--- config.mk ---
export PLATFORM = asap7
export DESIGN_NAME = ascon_permutation_ctrl_flat
export DESIGN_NICKNAME = d
export VERILOG_FILES = /design/src/rtl/ascon_permutation_ctrl_if.sv /design/src/rtl/ascon_permutation_ctrl.sv /design/src/flat_wrapper.sv
export SDC_FILE = /design/constraint.sdc
export NUM_CORES = 1
export LEC_CHECK = 0
export CORE_MARGIN = 0.5
export CORE_UTILIZATION = 60
export CORNER = WC
export DETAILED_ROUTE_END_ITERATION = 8
export DONT_BUFFER_PORTS = 1
export PLACE_DENSITY = 0.78
export SETUP_SLACK_MARGIN = 10.0
export SYNTH_ARGS = -nofsm -noshare
export SYNTH_HDL_FRONTEND = slang
export SYNTH_SLANG_ARGS = --single-unit
--- constraint.sdc ---
# times in ps, capacitances in fF
create_clock -name clock_i -period 720 [get_ports clock_i]
set_input_delay 36 -clock clock_i [delete_from_list [all_inputs] [get_ports clock_i]]
set_output_delay 36 -clock clock_i [all_outputs]
set_load 1 [all_outputs]
--- src/rtl/ascon_permutation_ctrl_if.sv ---
// ASCON permutation request/response bundle between the mode FSM and the sequencer.
// latency: n/a (wires only)
// backpressure: none; start_i is taken whenever the sequencer is IDLE or DONE.
//
// Signals (directions as seen by the sequencer, i.e. the slave modport):
//   start_i  in  : start request, pulse or level
//   mode_i   in  : 0 = pa (12 rounds), 1 = pb (NB_ROUNDS_B rounds)
//   state_i  in  : 320-bit permutation input {x0, x1, x2, x3, x4}, x0 in the top word
//   state_o  out : permutation state register
//   busy_o   out : rounds remain to be applied
//   done_o   out : one-cycle pulse, state_o holds the final result
//   round_o  out : index of the next round to be applied
interface ascon_permutation_ctrl_if;
    logic         start_i;
    logic         mode_i;
    logic [319:0] state_i;
    logic [319:0] state_o;
    logic         busy_o;
    logic         done_o;
    logic [3:0]   round_o;

    // mode FSM side
    modport master (
        output start_i,
        output mode_i,
        output state_i,
        input  state_o,
        input  busy_o,
        input  done_o,
        input  round_o
    );

    // permutation sequencer side
    modport slave (
        input  start_i,
        input  mode_i,
        input  state_i,
        output state_o,
        output busy_o,
        output done_o,
        output round_o
    );
endinterface

--- src/rtl/ascon_permutation_ctrl.sv ---
// ASCON permutation sequencer: iterates constant-add / S-box / linear layer over a 320-bit state.
// latency: N cycles from start to done (N = 12 for pa, NB_ROUNDS_B for pb), N/2 with ASCON_UNROLL2_EN.
// backpressure: none; start_i is accepted in IDLE and in the DONE cycle, ignored while busy.
//
// Ports:
//   clock_i   : system clock, rising edge
//   resetb_i  : asynchronous active-low reset
//   bus       : ascon_permutation_ctrl_if.slave (start/mode/state in, state/busy/done/round out)
//
// Parameters:
//   NB_ROUNDS_B : pb round count, 6 or 8 (pa is always 12)
//
// Build option:
//   ASCON_UNROLL2_EN : when defined, two chained rounds are applied per clock (counter step 2).
//                      Final state is bit-identical to the one-round-per-clock build.
module ascon_permutation_ctrl #(
    parameter int unsigned NB_ROUNDS_B = 6
) (
    input  logic                           clock_i,
    input  logic                           resetb_i,
    ascon_permutation_ctrl_if.slave        bus
);

    typedef logic [319:0] type_state;

    typedef enum logic [1:0] {
        IDLE = 2'd0,
        RUN  = 2'd1,
        DONE = 2'd2
    } fsm_t;

    // First round index of pb; pa always starts at 0. Both sequences end at round 11.
    localparam logic [3:0] R0_B      = 4'(12 - NB_ROUNDS_B);
    localparam logic [3:0] ROUND_END = 4'd12;

`ifdef ASCON_UNROLL2_EN
    localparam logic [3:0] STEP = 4'd2;
`else
    localparam logic [3:0] STEP = 4'd1;
`endif

    // ------------------------------------------------------------------
    // Round datapath
    // ------------------------------------------------------------------

    // Round constant {0xF - r, r} lands in the low byte of x2 (bits 135:128).
    function automatic type_state add_const(input type_state s, input logic [3:0] r);
        type_state o;
        o           = s;
        o[135:128]  = s[135:128] ^ {4'hF - r, r};
        return o;
    endfunction

    // Bitsliced 5-bit S-box applied to all 64 columns at once (x0 is the column MSB).
    function automatic type_state sbox_layer(input type_state s);
        logic [63:0] x0, x1, x2, x3, x4;
        logic [63:0] t0, t1, t2, t3, t4;
        x0 = s[319:256];
        x1 = s[255:192];
        x2 = s[191:128];
        x3 = s[127:64];
        x4 = s[63:0];

        x0 = x0 ^ x4;
        x4 = x4 ^ x3;
        x2 = x2 ^ x1;

        t0 = ~x0 & x1;
        t1 = ~x1 & x2;
        t2 = ~x2 & x3;
        t3 = ~x3 & x4;
        t4 = ~x4 & x0;

        x0 = x0 ^ t1;
        x1 = x1 ^ t2;
        x2 = x2 ^ t3;
        x3 = x3 ^ t4;
        x4 = x4 ^ t0;

        x1 = x1 ^ x0;
        x0 = x0 ^ x4;
        x3 = x3 ^ x2;
        x2 = ~x2;

        return {x0, x1, x2, x3, x4};
    endfunction

    // Per-word linear diffusion: x ^= ror(x, a) ^ ror(x, b).
    // Rotations are written as bit-slice concatenations: ror(x, n) = {x[n-1:0], x[63:n]}.
    function automatic type_state diffusion_lin(input type_state s);
        logic [63:0] x0, x1, x2, x3, x4;
        x0 = s[319:256];
        x1 = s[255:192];
        x2 = s[191:128];
        x3 = s[127:64];
        x4 = s[63:0];

        x0 = x0 ^ {x0[18:0], x0[63:19]} ^ {x0[27:0], x0[63:28]};
        x1 = x1 ^ {x1[60:0], x1[63:61]} ^ {x1[38:0], x1[63:39]};
        x2 = x2 ^ {x2[0],    x2[63:1]}  ^ {x2[5:0],  x2[63:6]};
        x3 = x3 ^ {x3[9:0],  x3[63:10]} ^ {x3[16:0], x3[63:17]};
        x4 = x4 ^ {x4[6:0],  x4[63:7]}  ^ {x4[40:0], x4[63:41]};

        return {x0, x1, x2, x3, x4};
    endfunction

    function automatic type_state ascon_round(input type_state s, input logic [3:0] r);
        return diffusion_lin(sbox_layer(add_const(s, r)));
    endfunction

    // ------------------------------------------------------------------
    // State, counter and FSM registers
    // ------------------------------------------------------------------
    type_state  state_q;
    logic [3:0] cnt_q;
    fsm_t       fsm_q;
    logic       busy_q;
    logic       done_q;

    // ------------------------------------------------------------------
    // Next-round selection
    // In IDLE/DONE the round is applied to the incoming state (a start may be
    // taken there); in RUN it is applied to the register. Outside RUN the
    // result is only committed when start_i is high.
    // ------------------------------------------------------------------
    type_state  round_src;
    logic [3:0] round_idx;
    logic [3:0] start_r0;
    logic [3:0] cnt_nxt;
    type_state  round_out;

    assign start_r0 = bus.mode_i ? R0_B : 4'd0;

    always_comb begin
        round_src = state_q;
        round_idx = cnt_q;
        if (fsm_q != RUN) begin
            round_src = bus.state_i;
            round_idx = start_r0;
        end
    end

    assign cnt_nxt = round_idx + STEP;

`ifdef ASCON_UNROLL2_EN
    // Two rounds chained in one cycle: c_r then c_r+1. N is always even so
    // the pair never straddles the end of the sequence.
    type_state round_mid;
    assign round_mid = ascon_round(round_src, round_idx);
    assign round_out = ascon_round(round_mid, round_idx + 4'd1);
`else
    assign round_out = ascon_round(round_src, round_idx);
`endif

    // ------------------------------------------------------------------
    // Sequencer FSM. busy/done are registered so start_i never reaches them
    // combinationally.
    // ------------------------------------------------------------------
    always_ff @(posedge clock_i or negedge resetb_i) begin
        if (!resetb_i) begin
            fsm_q   <= IDLE;
            state_q <= '0;
            cnt_q   <= 4'd0;
            busy_q  <= 1'b0;
            done_q  <= 1'b0;
        end else begin
            done_q <= 1'b0;
            case (fsm_q)
                IDLE, DONE: begin
                    if (bus.start_i) begin
                        state_q <= round_out;
                        cnt_q   <= cnt_nxt;
                        if (cnt_nxt == ROUND_END) begin
                            fsm_q  <= DONE;
                            busy_q <= 1'b0;
                            done_q <= 1'b1;
                        end else begin
                            fsm_q  <= RUN;
                            busy_q <= 1'b1;
                        end
                    end else begin
                        // state_q and cnt_q hold so the mode FSM can read the result
                        fsm_q  <= IDLE;
                        busy_q <= 1'b0;
                    end
                end
                RUN: begin
                    state_q <= round_out;
                    cnt_q   <= cnt_nxt;
                    if (cnt_nxt == ROUND_END) begin
                        fsm_q  <= DONE;
                        busy_q <= 1'b0;
                        done_q <= 1'b1;
                    end
                end
                default: begin
                    fsm_q  <= IDLE;
                    busy_q <= 1'b0;
                end
            endcase
        end
    end

    assign bus.state_o = state_q;
    assign bus.round_o = cnt_q;
    assign bus.busy_o  = busy_q;
    assign bus.done_o  = done_q;

endmodule

--- src/flat_wrapper.sv ---
// flat-port wrapper written by rule: the top's interface ports become plain ports
module ascon_permutation_ctrl_flat 
#(
    parameter int unsigned NB_ROUNDS_B = 6
)
  (clock_i, resetb_i, bus_start_i, bus_mode_i, bus_state_i, bus_state_o, bus_busy_o, bus_done_o, bus_round_o);
  ascon_permutation_ctrl_if bus_i ();
  input  logic clock_i;
  input  logic resetb_i;
  input wire logic [$bits(bus_i.start_i)-1:0] bus_start_i;
  input wire logic [$bits(bus_i.mode_i)-1:0] bus_mode_i;
  input wire logic [$bits(bus_i.state_i)-1:0] bus_state_i;
  output wire logic [$bits(bus_i.state_o)-1:0] bus_state_o;
  output wire logic [$bits(bus_i.busy_o)-1:0] bus_busy_o;
  output wire logic [$bits(bus_i.done_o)-1:0] bus_done_o;
  output wire logic [$bits(bus_i.round_o)-1:0] bus_round_o;
  assign bus_i.start_i = bus_start_i;
  assign bus_i.mode_i = bus_mode_i;
  assign bus_i.state_i = bus_state_i;
  assign bus_state_o = bus_i.state_o;
  assign bus_busy_o = bus_i.busy_o;
  assign bus_done_o = bus_i.done_o;
  assign bus_round_o = bus_i.round_o;
  ascon_permutation_ctrl #(.NB_ROUNDS_B(NB_ROUNDS_B)) u_core (.clock_i(clock_i), .resetb_i(resetb_i), .bus(bus_i));
endmodule
--- asap7_excerpts/config.mk ---
# Excerpt of asap7/config.mk
# A value set with ?= is a default, which the design's own settings replace.
export DONT_USE_CELLS          = *x1p*_ASAP7* *xp*_ASAP7*
export DONT_USE_CELLS          += SDF* ICG*
export PLACE_DENSITY ?= 0.60
export MIN_ROUTING_LAYER       ?= M2
export MIN_CLK_ROUTING_LAYER   ?= M4
export MAX_ROUTING_LAYER       ?= M7
--- asap7_excerpts/tech.lef ---
# Excerpt of asap7/lef/asap7_tech_1x_201209.lef
LAYER M2
  TYPE ROUTING ;
  DIRECTION HORIZONTAL ;
  WIDTH 0.018 ;
  PITCH 0.045 0.036 ;
END M2
LAYER M3
  TYPE ROUTING ;
  DIRECTION VERTICAL ;
  PITCH 0.036 ;
  WIDTH 0.018 ;
END M3
LAYER M4
  TYPE ROUTING ;
  DIRECTION HORIZONTAL ;
  PITCH 0.048 ;
  WIDTH 0.024 ;
END M4
LAYER M5
  TYPE ROUTING ;
  DIRECTION VERTICAL ;
  PITCH 0.048 ;
  WIDTH 0.024 ;
END M5
LAYER M6
  TYPE ROUTING ;
  DIRECTION HORIZONTAL ;
  PITCH 0.064 ;
  WIDTH 0.032 ;
END M6
LAYER M7
  TYPE ROUTING ;
  DIRECTION VERTICAL ;
  PITCH 0.064 ;
  WIDTH 0.032 ;
  TYPE ROUTING ;
  DIRECTION VERTICAL ;
END M7
# Excerpt of asap7/lef/asap7sc7p5t_28_R_1x_220121a.lef
SITE asap7sc7p5t
  CLASS CORE ;
  SIZE 0.054 BY 0.270 ;
END asap7sc7p5t
--- asap7_excerpts/setRC.tcl ---
# Excerpt of asap7/setRC.tcl
# kohm/um and fF/um, for estimates until the routed wires are extracted.
set_layer_rc -layer M2 -resistance 4.62311E-02 -capacitance 1.84542E-01
set_layer_rc -layer M3 -resistance 3.63251E-02 -capacitance 1.53955E-01
set_layer_rc -layer M4 -resistance 2.03083E-02 -capacitance 1.89434E-01
set_layer_rc -layer M5 -resistance 1.93005E-02 -capacitance 1.71593E-01
set_layer_rc -layer M6 -resistance 1.18619E-02 -capacitance 1.76146E-01
set_layer_rc -layer M7 -resistance 1.25311E-02 -capacitance 1.47030E-01
set_wire_rc -signal -resistance 3.23151E-02 -capacitance 1.73323E-01
set_wire_rc -clock -resistance 5.13971E-02 -capacitance 1.44549E-01
--- asap7_excerpts/cells.lib ---
/* Parts of the Liberty data used for synthesis and timing (excerpt, values as in the source). It
   holds, for a selection of cell families, the type with the most instances after synthesis of the
   first run. Some cells of the worst setup path after synthesis of the first run are included. Some
   of that path's arcs have their delay table, with only the index points near the path's slews and
   loads. Where several tables fit an arc's edges, the slowest sets its delay; tables that set no
   delay on this path are left out. Units and nominal conditions, the same in each file, are given
   once. Everything else is left out. */
/* asap7/lib/NLDM/asap7sc7p5t_AO_RVT_SS_nldm_211120.lib.gz */
library (asap7sc7p5t_AO_RVT_SS_nldm_211120) {
  delay_model : table_lookup;
  capacitive_load_unit (1,ff);
  leakage_power_unit : "1pW";
  time_unit : "1ps";
  voltage_unit : "1V";
  nom_temperature : 100;
  nom_voltage : 0.63;
  operating_conditions (PVT_0P63V_100C) {
    process : 1;
    temperature : 100;
    voltage : 0.63;
  }
  lu_table_template (delay_template_7x7_x1) {
    variable_1 : input_net_transition;
    variable_2 : total_output_net_capacitance;
  }
  cell (AO21x1_ASAP7_75t_R) {
    area : 0.08748;
    leakage_power () {
      value : 1595.57;
    }
    pin (Y) {
      direction : output;
      function : "(A1 * A2) + (B)";
      max_capacitance : 46.08;
      timing () {
        related_pin : "A2";
        timing_sense : positive_unate;
        timing_type : combinational;
        cell_rise (delay_template_7x7_x1) {
          index_1 ("10, 20, 40");
          index_2 ("0.72, 1.44, 2.88");
          values ( \
            "25.9485, 31.1672, 40.7861", \
            "29.2245, 34.4322, 44.0687", \
            "34.8006, 40.0565, 49.6817" \
          );
        }
      }
    }
    pin (A1) {
      direction : input;
      capacitance : 0.514506;
    }
    pin (A2) {
      direction : input;
      capacitance : 0.528252;
    }
    pin (B) {
      direction : input;
      capacitance : 0.529141;
    }
  }
}
/* asap7/lib/NLDM/asap7sc7p5t_INVBUF_RVT_SS_nldm_220122.lib.gz */
library (asap7sc7p5t_INVBUF_RVT_SS_nldm_211120) {
  lu_table_template (delay_template_7x7_x1) {
    variable_1 : input_net_transition;
    variable_2 : total_output_net_capacitance;
  }
  cell (BUFx12f_ASAP7_75t_R) {
    area : 0.26244;
    pin (Y) {
      direction : output;
      function : "A";
      max_capacitance : 368.64;
      timing () {
        related_pin : "A";
        timing_sense : positive_unate;
        timing_type : combinational;
        cell_rise (delay_template_7x7_x1) {
          index_1 ("20, 40");
          index_2 ("11.52, 23.04");
          values ( \
            "30.3715, 37.3318", \
            "36.8993, 43.8158" \
          );
        }
      }
    }
    pin (A) {
      direction : input;
      capacitance : 2.17579;
    }
  }
  cell (INVx1_ASAP7_75t_R) {
    area : 0.04374;
    leakage_power () {
      value : 707.158;
    }
    pin (Y) {
      direction : output;
      function : "!A";
      max_capacitance : 46.08;
    }
    pin (A) {
      direction : input;
      capacitance : 0.578766;
    }
  }
}
/* asap7/lib/NLDM/asap7sc7p5t_OA_RVT_SS_nldm_211120.lib.gz */
library (asap7sc7p5t_OA_RVT_SS_nldm_211120) {
  lu_table_template (delay_template_7x7_x1) {
    variable_1 : input_net_transition;
    variable_2 : total_output_net_capacitance;
  }
  cell (OA211x2_ASAP7_75t_R) {
    area : 0.11664;
    pin (Y) {
      direction : output;
      function : "(A1 * B * C) + (A2 * B * C)";
      max_capacitance : 92.16;
      timing () {
        related_pin : "C";
        timing_sense : positive_unate;
        timing_type : combinational;
        when : "(A1 * A2 * B)";
        cell_fall (delay_template_7x7_x1) {
          index_1 ("10, 20, 40, 80");
          index_2 ("1.44, 2.88, 5.76");
          values ( \
            "56.8892, 63.1709, 73.0247", \
            "60.2558, 66.5479, 76.3532", \
            "67.6786, 73.9354, 83.786", \
            "82.7357, 88.9136, 98.7675" \
          );
        }
      }
    }
    pin (A1) {
      direction : input;
      capacitance : 0.452518;
    }
    pin (A2) {
      direction : input;
      capacitance : 0.481403;
    }
    pin (B) {
      direction : input;
      capacitance : 0.364942;
    }
    pin (C) {
      direction : input;
      capacitance : 0.375156;
    }
  }
  cell (OA21x2_ASAP7_75t_R) {
    area : 0.10206;
    leakage_power () {
      value : 2495.68;
    }
    pin (Y) {
      direction : output;
      function : "(A1 * B) + (A2 * B)";
      max_capacitance : 92.16;
    }
    pin (A1) {
      direction : input;
      capacitance : 0.513005;
    }
    pin (A2) {
      direction : input;
      capacitance : 0.542924;
    }
    pin (B) {
      direction : input;
      capacitance : 0.531608;
    }
  }
}
/* asap7/lib/NLDM/asap7sc7p5t_SEQ_RVT_SS_nldm_220123.lib */
library (asap7sc7p5t_SEQ_RVT_SS_nldm_220123) {
  lu_table_template (delay_template_7x7) {
    variable_1 : input_net_transition;
    variable_2 : total_output_net_capacitance;
  }
  cell (DFFASRHQNx1_ASAP7_75t_R) {
    area : 0.37908;
    leakage_power () {
      value : 4004.39;
    }
    pin (QN) {
      direction : output;
      function : "IQN";
      max_capacitance : 46.08;
      timing () {
        related_pin : "CLK";
        timing_sense : non_unate;
        timing_type : rising_edge;
        cell_fall (delay_template_7x7) {
          index_1 ("5, 10");
          index_2 ("0.72, 1.44, 2.88");
          values ( \
            "80.3453, 89.6984, 103.894", \
            "82.1774, 91.5516, 105.75" \
          );
        }
      }
    }
    pin (CLK) {
      direction : input;
      capacitance : 0.433982;
    }
    pin (D) {
      direction : input;
      capacitance : 0.527811;
    }
    pin (RESETN) {
      direction : input;
      capacitance : 0.704025;
    }
    pin (SETN) {
      direction : input;
      capacitance : 1.02641;
    }
    ff (IQN,IQNN) {
      clear : "!SETN";
      clocked_on : "CLK";
      next_state : "!D";
      preset : "!RESETN";
    }
  }
}
/* asap7/lib/NLDM/asap7sc7p5t_SIMPLE_RVT_SS_nldm_211120.lib.gz */
library (asap7sc7p5t_SIMPLE_RVT_SS_nldm_211120) {
  lu_table_template (delay_template_7x7_x1) {
    variable_1 : input_net_transition;
    variable_2 : total_output_net_capacitance;
  }
  cell (OR3x1_ASAP7_75t_R) {
    area : 0.08748;
    pin (Y) {
      direction : output;
      function : "(A) + (B) + (C)";
      max_capacitance : 46.08;
      timing () {
        related_pin : "B";
        timing_sense : positive_unate;
        timing_type : combinational;
        cell_fall (delay_template_7x7_x1) {
          index_1 ("10, 20, 40, 80");
          index_2 ("0.72, 1.44, 2.88");
          values ( \
            "43.5176, 49.032, 58.0555", \
            "45.6194, 51.1394, 60.1678", \
            "49.9718, 55.5064, 64.4964", \
            "57.4705, 63.2275, 72.5394" \
          );
        }
      }
    }
    pin (A) {
      direction : input;
      capacitance : 0.549179;
    }
    pin (B) {
      direction : input;
      capacitance : 0.510903;
    }
    pin (C) {
      direction : input;
      capacitance : 0.511424;
    }
  }
  cell (XNOR2x1_ASAP7_75t_R) {
    area : 0.17496;
    pin (Y) {
      direction : output;
      function : "(A * B) + (!A * !B)";
      max_capacitance : 46.08;
      timing () {
        related_pin : "B";
        timing_sense : positive_unate;
        timing_type : combinational;
        when : "A";
        cell_rise (delay_template_7x7_x1) {
          index_1 ("20, 40");
          index_2 ("0.72, 1.44, 2.88");
          values ( \
            "31.7014, 34.9456, 40.5336", \
            "36.5161, 39.725, 45.3417" \
          );
        }
      }
    }
    pin (A) {
      direction : input;
      capacitance : 1.3931;
    }
    pin (B) {
      direction : input;
      capacitance : 1.40192;
    }
  }
  cell (XNOR2x2_ASAP7_75t_R) {
    area : 0.16038;
    leakage_power () {
      value : 3279.96;
    }
    pin (Y) {
      direction : output;
      function : "(A * B) + (!A * !B)";
      max_capacitance : 92.16;
    }
    pin (A) {
      direction : input;
      capacitance : 0.902191;
    }
    pin (B) {
      direction : input;
      capacitance : 0.858791;
    }
  }
}
# Use of the excerpt's cells after synthesis of the first run
# synth_cells_by_type
lib_cell	count	area_um2
XNOR2x2	570	91.417
AO21x1	419	36.654
INVx1	357	15.615
OA21x2	351	35.823
XNOR2x1	339	59.311
DFFASRHQNx1	327	123.959
OR3x1	279	24.407
OA211x2	122	14.230
BUFx12f	6	1.575
other types (30)	2001	222.126
total	4771	625.118

# Worst setup path after synthesis of the first run, arc by arc
# Ideal clock, no wire load.
# synth_path_start
path_kind	reg-to-reg
launch_clock_arrival_ps	0.0
# synth_arcs
lib_cell	pins	edges	input_transition_ps	load_cap_fF	cell_delay_ps
DFFASRHQNx1	CLK to QN	rise to fall	0.0	1.12	83.7
BUFx6f	A to Y	fall to fall	40.5	6.94	40.4
INVx4	A to Y	fall to rise	19.5	5.47	18.8
BUFx12f	A to Y	rise to rise	24.1	11.56	31.7
BUFx12f	A to Y	rise to rise	21.3	12.07	31.1
BUFx6f	A to Y	rise to rise	21.8	10.28	35.7
OAI21x1	A1 to Y	rise to fall	30.5	2.82	26.7
OA211x2	C to Y	fall to fall	39.7	1.28	66.9
OR3x1	B to Y	fall to fall	23.7	0.89	47.8
XOR2x2	B to Y	fall to rise	20.7	4.19	64.2
XNOR2x1	B to Y	rise to rise	38.6	1.40	39.2
XNOR2x1	B to Y	rise to rise	40.0	0.53	35.7
AO21x1	A2 to Y	rise to rise	25.1	0.53	29.3
# synth_path_end
t_arrival_ps	551.1
t_required_ps	685.3
path_slack_ps	134.3

==> results of run 1 <==
-- worst paths after layout --
check                                           to  depth (start not counted)                    from  slack [ps]
hold reg to reg             u_core.bus.state_o[60]                          2  u_core.bus.state_o[60]         103
setup / recovery           u_core.bus.state_o[127]                         10         u_core.fsm_q[1]         -10
max in group asynchronous  u_core.bus.state_o[105]                         10                resetb_i         248
hold / removal             u_core.bus.state_o[268]                          5         bus_state_i[76]           5
min in group asynchronous   u_core.bus.state_o[89]                          7                resetb_i          24
setup reg to reg           u_core.bus.state_o[127]                         10         u_core.fsm_q[1]         -10
-- final cells by class --
class | instances | area, sq um
Clock buffer | 32 | 8.35
Clock inverter | 10 | 1.22
Fill cell | 5421 | 383
Inverter | 359 | 16.0
Multi-Input combinational cell | 3811 | 462
Sequential cell | 327 | 124
Tap cell | 298 | 8.69
Tie cell | 327 | 14.3
Timing Repair Buffer | 149 | 16.1
-- routing by layer --
| metal | track usage, % | vias to the layer above |
|---|---|---|
| M7 | 0 | - |
| M6 | 0.0959 | 2 |
| M5 | 9.53 | 42 |
| M4 | 17.7 | 937 |
| M3 | 42.8 | 6211 |
| M2 | 45.1 | 26700 |
| M1 | - | 15700 |
-- flip-flops by register name, indices dropped and copies added, names as in the netlist --
name	flops
u_core.bus.state_o	320
u_core.bus.round_o	4
u_core.fsm_q	2
u_core.bus.done_o	1
-- timing repair --
action	CTS	global route
hold buffers	22	1
endpoints found under the hold margin	202	1
setup endpoints to repair	0	31
gates resized for setup	0	8
-- cell usage after synthesis, types with 4 or more instances --
cell	count
AND2x2	260
AND3x1	225
AND4x1	79
AO21x1	419
AO221x1	51
AO22x1	9
AO32x1	20
AOI211x1	67
AOI21x1	20
AOI22x1	62
BUFx12f	6
BUFx2	211
BUFx3	34
BUFx4f	8
BUFx6f	14
DFFASRHQNx1	327
INVx1	357
NAND2x1	238
NOR2x1	67
OA211x2	122
OA21x2	351
OA22x2	6
OAI21x1	198
OAI22x1	4
OR2x2	40
OR3x1	279
OR4x1	5
XNOR2x1	339
XNOR2x2	570
XOR2x1	5
XOR2x2	365
-- placed cells by master (no fill, tap or decap), drive strengths merged --
| master | synthesis | routed |
|---|---|---|
| NOR2 | 67 | 67 |
| OAI22 | 4 | 4 |
| OA211 | 122 | 122 |
| AOI21 | 20 | 20 |
| OR3 | 279 | 279 |
| DFFASRHQN | 327 | 327 |
| AO221 | 51 | 51 |
| AND3 | 225 | 225 |
| NAND2 | 241 | 241 |
| AND4 | 79 | 79 |
| TIEHI | 1 | 327 |
| OR4 | 5 | 5 |
| AO21 | 422 | 422 |
| OR2 | 40 | 40 |
| CKINVDC | 0 | 1 |
| AO32 | 20 | 20 |
| OA22 | 6 | 6 |
| NAND3 | 1 | 1 |
| AOI22 | 62 | 62 |
| NOR3 | 1 | 1 |
| AOI211 | 67 | 67 |
| OA21 | 351 | 351 |
| INV | 359 | 368 |
| OAI21 | 198 | 198 |
| OA222 | 1 | 1 |
| XNOR2 | 909 | 909 |
| XOR2 | 370 | 370 |
| AO22 | 9 | 9 |
| BUF | 273 | 181 |
| AND2 | 261 | 261 |
-- worst max-delay path: cells and delay by family (launching register included) --
family                    cells  cell delay, ps
DFF                           1             102
xor gates and xnor gates      3             180
AOI/OAI and AO/OA             3             155
and+or+nand+nor               1              51
buffers and inverters         3             153
-- kinds of logic (layout without fill, tap and decap cells) --
logic type	after synthesis	after routing	synth area share, %
AOI/OAI and AO/OA	1333	1333	23.3
xor gates and xnor gates	1279	1279	33.6
buffers and inverters	632	550	6.19
DFF	327	327	19.8
other	1	327	0.00700
and+or+nand+nor	1199	1199	17.0
-- metrics by stage --
| step | setup slack, ps | area, sq um | hold slack, ps | instances | TNS (ps) |
|---|---|---|---|---|---|
| 2_1_floorplan | 134 | 639 | 7.75 | 5097 | 0 |
| 3_3_place_gp | 29.7 | 639 | 8.73 | 5247 | 0 |
| 3_5_place_dp | 23.7 | 639 | 8.73 | 5247 | 0 |
| 4_1_cts | 10.9 | 650 | 1.54 | 5311 | 0 |
| 5_1_grt | -7.21 | 651 | 4.20 | 5313 | -20.3 |
| 6_report | -9.87 | 651 | 4.88 | 5313 | -52.8 |
==> impl_metrics.ini, run 1 <==
[global_route]
track_usage_pct = 23.1
grt_pass1_vias = 40200
grt_max_degree = 167
grt-ovfl-total = 0
grt_pass1_wl_um = 29700

[timing]
worst_slack_ps = -9.87
relSlewSlack_pct = -21.2
hold_violations = 0
slew_violations = 95
fmax_mhz = 1370
rsz0062_at_grt = yes
worstMarginPinSlew_ps = 388
fin_crit_sh_pct = 101
finClkSkew_ps = 20.1
setup_violations = 13
post-route-min-period_ps = 730

[cts]
cts_tree = done
clk_pin_slew_ps = 24
cts_made_buffers = 23
clock_latency_ps = 151
clockBufferDepth = 3
htreeDepth = 1
clock_sinks = 327
root_buffer = BUFx8
cts_setup_buffers = 0

[critical_path]
required_ps = 827
cp-end-kind = flip-flop
crit_slowest_cell = DFFASRHQNx1
path_max_fanout = 67
cp.arrival_ps = 837
path_cells = BUFx6f > INVx13 > BUFx12f > OAI21x1 > OA211x2 > OR3x1 > XOR2x2 > XNOR2x1 > XNOR2x1 > AO21x1
cp_common_cell = XNOR2x1
worstSetupPathType = reg2reg
cp-start-kind = flip-flop
cp_slowest_stage_delay_ps = 102

[placement]
place_congestion = 0.688
port_buffers = 0
dp_hpwl_um = 18200

[job]
maxCapViolCount = 0

[final_layout]
syn_to_final_growth_pct = 4.16
fin_util_pct = 63.0
diodes = 0
drive_gt1_share_pct = 38.2
nets = 5322

[floorplan]
dieArea_sq_mm = 0.00111
ios = 650
die_h_um = 33.3
core_area_sq_mm = 0.00103
start_util_pct = 60.5
rows = 119
die_w_um = 33.3

[detailed_routing]
drtAntennaViolNets = 0
wl_um = 22300
wl_m2_um = 5480
dr_wl_m4_um = 5320
drc_errors = 0
vias = 49700
wl_per_cell_um = 4.19
via_per_inst = 9.35
firstDrtPassIters = 5
drt_iter0_markers = 1454
m3_length_um = 9770
routed.top_layer = M7

[synth]
yosysSeqAreaShare_pct = 19.8
synthTopCellsByArea = DFFASRHQNx1 20%, XNOR2x2 15%, XNOR2x1 9.5%
ys_ff_latch = 327
syn_inst = 4771
ys_warn_count = 1
synth_top_area_share_pct = 19.8
synth_cell_types = 39
synth_top_area_cell = DFFASRHQNx1
ys.flop_type = DFFASRHQNx1
syn_area_sq_um = 625
postSynthAreaPerCell_sq_um = 0.131
synthArstFlopShare_pct = 100

[run_status]
violations = max-slew violations, negative setup slack
outcome = finished, violations left

[hold_path]
hold_path.class = in2reg
Power of run 1 is left out: the tool's default activity adds up to more than one toggle a clock period on the data nets, which glitch-free logic cannot reach.
==> run 2: changes to the inputs <==
ABC_AREA = 1   (was default)
==> run 2 against run 1 <==
  * Wire length up 16%
  * Via count up 19%
  * Non-clock buffer count up 289
  * Worst hold slack better by 5.7 ps
  * Register-to-register slack better by 14 ps
  * Critical endpoint is now u_core.bus.state_o[305]
  * The flow now finishes without violations
  * Highest routed layer unchanged
==> impl_metrics.ini, run 2 <==
[floorplan]
die_w_um = 35.3
core_area_sq_mm = 0.00116
die_h_um = 35.3
start_util_pct = 60.7
ios = 650
rows = 126
dieArea_sq_mm = 0.00125

[critical_path]
worstSetupPathType = reg2reg
cp.arrival_ps = 826
cp-start-kind = flip-flop
cp-end-kind = flip-flop
path_cells = BUFx6f > INVx13 > NAND2x2 > BUFx6f > BUFx10 > BUFx12f > OAI21x1 > NAND2x1 > AOI21x1 > NOR2x1 > XOR2x2 > XOR2x2 > XOR2x1 > OAI21x1
crit_slowest_cell = DFFASRHQNx1
path_max_fanout = 22
cp_slowest_stage_delay_ps = 94
required_ps = 829

[placement]
place_ws_ps = 2.76
place_congestion = 0.712
port_buffers = 0
dp_hpwl_um = 22000

[final_layout]
nets = 6913
diodes = 0
final_cell_mix = 1356 x NAND2x1, 1077 x OAI21x1, 721 x INVx1
fillers = 6216
syn_to_final_growth_pct = 7.91
mostFrequentLayoutCell = NAND2x1
largest_reg_flops = 320
fin_util_pct = 65.5
drive_gt1_share_pct = 23.1

[timing]
fin_crit_sh_pct = 99.5
post-route-min-period_ps = 716
slew_violations = 0
hold_violations = 0
worstMarginPinSlew_ps = 256
fin_tns_setup_ps = 0
worst_slack_ps = 3.84
fmax_mhz = 1400
setup_violations = 0
rsz0062_at_grt = yes
finClkSkew_ps = 18.9
relSlewSlack_pct = 19.9

[global_route]
grt-ovfl-total = 0
grt_pass1_wl_um = 34600
grt_pass1_vias = 49100
grt_max_degree = 130
track_usage_pct = 24.2

[synth]
syn_inst = 6053
yosysMostFrequentCell = NAND2x1
ys_ff_latch = 327
postSynthAreaPerCell_sq_um = 0.117
synth_top_area_cell = OAI21x1
yosysSeqAreaShare_pct = 17.5
ys.flop_type = DFFASRHQNx1
syn_area_sq_um = 707
synthTopCellsByCount = 1400 x NAND2x1, 1077 x OAI21x1, 731 x INVx1, 521 x XOR2x2, 379 x NOR2x1
synth_top_area_share_pct = 17.8
ys_warn_count = 1
synthArstFlopShare_pct = 100
synth_cell_types = 35
synthTopCellsByArea = OAI21x1 18%, DFFASRHQNx1 18%, NAND2x1 17%

[detailed_routing]
drtAntennaViolNets = 0
wl_per_cell_um = 3.73
drc_errors = 0
wl_um = 25800
vias = 58900
firstDrtPassIters = 5
via_per_inst = 8.51
drt_iter0_markers = 1301

[hold_path]
hold_path.class = in2reg

[job]
maxCapViolCount = 0

[cts]
clock_latency_ps = 150
htreeDepth = 1
clk_pin_slew_ps = 24
clockBufferDepth = 3
cts_tree = done
root_buffer = BUFx8
cts_made_buffers = 24
clock_sinks = 327

[run_status]
outcome = completed
-- run 2: cell types whose count changed in the layout (fill, tap and decap cells not counted), sizes merged, moves of 325 or more --
| cell | change |
|---|---|
| INV | +402 |
| NAND2 | +1171 |
| AOI21 | +354 |
| NOR2 | +325 |
| OAI21 | +879 |
| XNOR2 | -781 |
-- run 2: routing by layer --
metal  global-route usage, %  up-vias  routed length (um)
M1                         -    19900                   -
M2                      48.0    31500                6670
M3                      44.1     6595               11200
M4                      18.5      878                6160
M5                      9.43       16                1820
M6                    0.0971        2                  24
M7                     0.108        -                  13
-- run 2: final cells by class --
class	count	area [sq um]	area share, %
inverter	762	34.3	4.49
timing repair buffer	438	42.6	5.58
clock inverter	9	1.11	0.145
multi-input combinational	4709	529	69.3
tap	316	9.21	1.21
sequential	327	124	16.2
clock buffer	34	8.97	1.18
tie	327	14.3	1.87
-- run 2: metrics by stage --
step           hold WS (ps)  area, sq um  std cells
2_1_floorplan          7.75          721       6379
3_3_place_gp           8.16          742       6817
3_5_place_dp           8.17          742       6817
4_1_cts                2.34          754       6878
5_1_grt                5.28          763       6922
6_report               10.6          763       6922
-- run 2: logic make-up after synthesis --
logic type,Yosys count,share of synthesized area [%]
AOI/OAI and AO/OA,1799,28.9
and+or+nand+nor,2161,28.5
xor gates and xnor gates,692,15.8
DFF,327,17.5
other,1,0.00619
adders and majority gates,57,1.06
buffers and inverters,1016,8.14
-- run 2: worst max-delay path: cells and delay by family (launching register included) --
kind            cells  cell delay, ps
buf+inv             5             200
xor+xnor            3             178
flops               1              94
compound gates      3              91
simple gates        3              88
-- run 2: final timing paths --
kind	start	endpoint	slack, ps	cells past startpoint
max	u_core.fsm_q[0]	u_core.bus.state_o[305]	4	14
min	bus_state_i[34]	u_core.bus.state_o[161]	11	6
max reg2reg	u_core.fsm_q[0]	u_core.bus.state_o[305]	4	14
min reg2reg	u_core.bus.state_o[2]	u_core.bus.state_o[2]	86	1
max in group asynchronous	resetb_i	u_core.bus.state_o[75]	253	10
min in group asynchronous	resetb_i	u_core.bus.state_o[234]	21	7
-- run 2: what timing repair did --
item,4_1_cts,5_1_grt
hold endpoints to repair,171,0
cloned,0,1
pin swaps,0,35
setup endpoints to repair,18,177
hold buffers,18,0
setup buffers,0,41
Power of run 2 is left out for the same reason.
==> run 3: changes to the inputs <==
CORE_MARGIN = 2   (was 0.5)
==> run 3 against run 2 <==
  * The run now ends with negative setup slack unresolved
  * Sequential share of layout area down 0.15 points
  * Via count increased by 1.0%
  * First-iteration DRC count fell by 6.6%
  * Register-to-register slack worse by 9 ps
==> impl_metrics.ini, run 3 (same netlist as run 2, synthesis figures left out) <==
[critical_path]
path_cells = BUFx6f > INVx13 > NAND2x2 > BUFx12f > BUFx12f > OAI21x1 > NAND2x1 > AOI21x1 > NOR2x1 > XOR2x2 > XOR2x2 > XOR2x1 > OAI21x1
path_max_fanout = 29
cp-end-kind = flip-flop
cp.arrival_ps = 831
cp.buffers_inverters = 4
required_ps = 826
reg2reg_slack_ps = -5
crit_family = XOR/XNOR gates
crit_slowest_cell = DFFASRHQNx1
cp_slowest_stage_delay_ps = 105
cp-start-kind = flip-flop
worstSetupPathType = reg2reg

[placement]
dp_hpwl_um = 22800
place_congestion = 0.700
place_ws_ps = -1.07
port_buffers = 0

[global_route]
grt_pass1_wl_um = 35500
grt-ovfl-total = 0
grt_max_degree = 188
track_usage_pct = 20.8
grt_pass1_vias = 48800

[detailed_routing]
drc_errors = 0
firstDrtPassIters = 5
wl_per_cell_um = 3.86
m3_length_um = 11400
drt_iter0_markers = 1215
dr_wl_m4_um = 6400
drtAntennaViolNets = 0
via_per_inst = 8.58
vias = 59500
wl_um = 26800
wl_m2_um = 6850

[run_status]
outcome = finished, violations left
violations = negative setup slack

[floorplan]
ios = 650
dieArea_sq_mm = 0.00147
core_area_sq_mm = 0.00116
start_util_pct = 60.7
rows = 126
die_w_um = 38.3
die_h_um = 38.3

[final_layout]
multi_input_area_sq_um = 531
largest_reg_flops = 320
mostFrequentLayoutCell = NAND2x1
drive_gt1_share_pct = 24.0
diodes = 0
nets = 6926
fillers = 6162
final_cell_mix = 1320 x NAND2x1, 1077 x OAI21x1, 710 x INVx1
syn_to_final_growth_pct = 8.94
seqCellArea_sq_um = 124

[timing]
relSlewSlack_pct = 14.8
fin_crit_sh_pct = 101
worst_slack_ps = -5.31
hold_violations = 0
fmax_mhz = 1380
rsz0062_at_grt = yes
worstMarginPinSlew_ps = 273
setup_violations = 3
post-route-min-period_ps = 725
finClkSkew_ps = 21.2
slew_violations = 0

[job]
maxCapViolCount = 0

[cts]
clockBufferDepth = 3
root_buffer = BUFx8
htreeDepth = 1
cts_tree = done
cts_made_buffers = 24
clock_latency_ps = 155
clk_pin_slew_ps = 23
clock_sinks = 327

[hold_path]
hold_path.class = in2reg
==> run 3: cell types whose count changed in the layout (fill, tap and decap cells not counted), sizes merged <==
cell / delta
BUF: +13
==> run 3: worst reg2reg max path, stage delays in order (launching register included) <==
cell and delay, ps:
DFFASRHQNx1 105, BUFx6f 49, INVx13 16, NAND2x2 26, BUFx12f 44, BUFx12f 48, OAI21x1 100, NAND2x1 35
AOI21x1 24, NOR2x1 25, XOR2x2 81, XOR2x2 58, XOR2x1 48, OAI21x1 25
==> run 3: path summary, 6_finish.rpt <==
path                                        from                      end  cells past startpoint
max                              u_core.fsm_q[0]  u_core.bus.state_o[263]                     13
min in group asynchronous               resetb_i   u_core.bus.state_o[71]                      7
max reg2reg                      u_core.fsm_q[0]  u_core.bus.state_o[263]                     13
min                             bus_state_i[308]  u_core.bus.state_o[106]                      9
max in group asynchronous               resetb_i   u_core.bus.state_o[70]                     10
min reg2reg                u_core.bus.state_o[2]    u_core.bus.state_o[2]                      1
==> run 3: timing repair <==
action,in CTS,in global routing
gates cloned,0,3
setup buffers,3,58
endpoints found under the hold margin,208,0
resized for setup,34,211
hold buffers,22,0
setup endpoints to repair,61,248
pin swaps,0,73
==> run 3: per-layer routing <==
metal  global-route usage (%)  share of wire [%]  vias up
M4                       16.8                 24      990
M2                       40.0                 26    32000
M3                       37.4                 43     6424
M7                      0.173              0.097        -
M5                       8.52                7.2       68
M1                          -                  -    20000
M6                      0.530               0.47       12
==> run 3: cell type report <==
type,count,area share (%)
multi-input combinational,4709,68.9
sequential,327,16.1
timing repair buffer,451,6.16
inverter,762,4.47
tie,327,1.86
tap,316,1.20
clock buffer,34,1.19
clock inverter,9,0.142
==> run 3: through the flow <==
stage	cell area (sq um)	hold WS, ps	util (%)	cells	TNS [ps]
detailed placement	740	8.06	63.6	6803	-3.32
CTS	754	3.95	64.7	6871	0
finish	770	4.15	66.1	6935	-8.46
global placement	740	8.10	63.6	6803	0
floorplan	721	7.75	-	6379	0
global route	770	2.10	66.1	6935	-13.3
Power of run 3 is left out for the same reason.
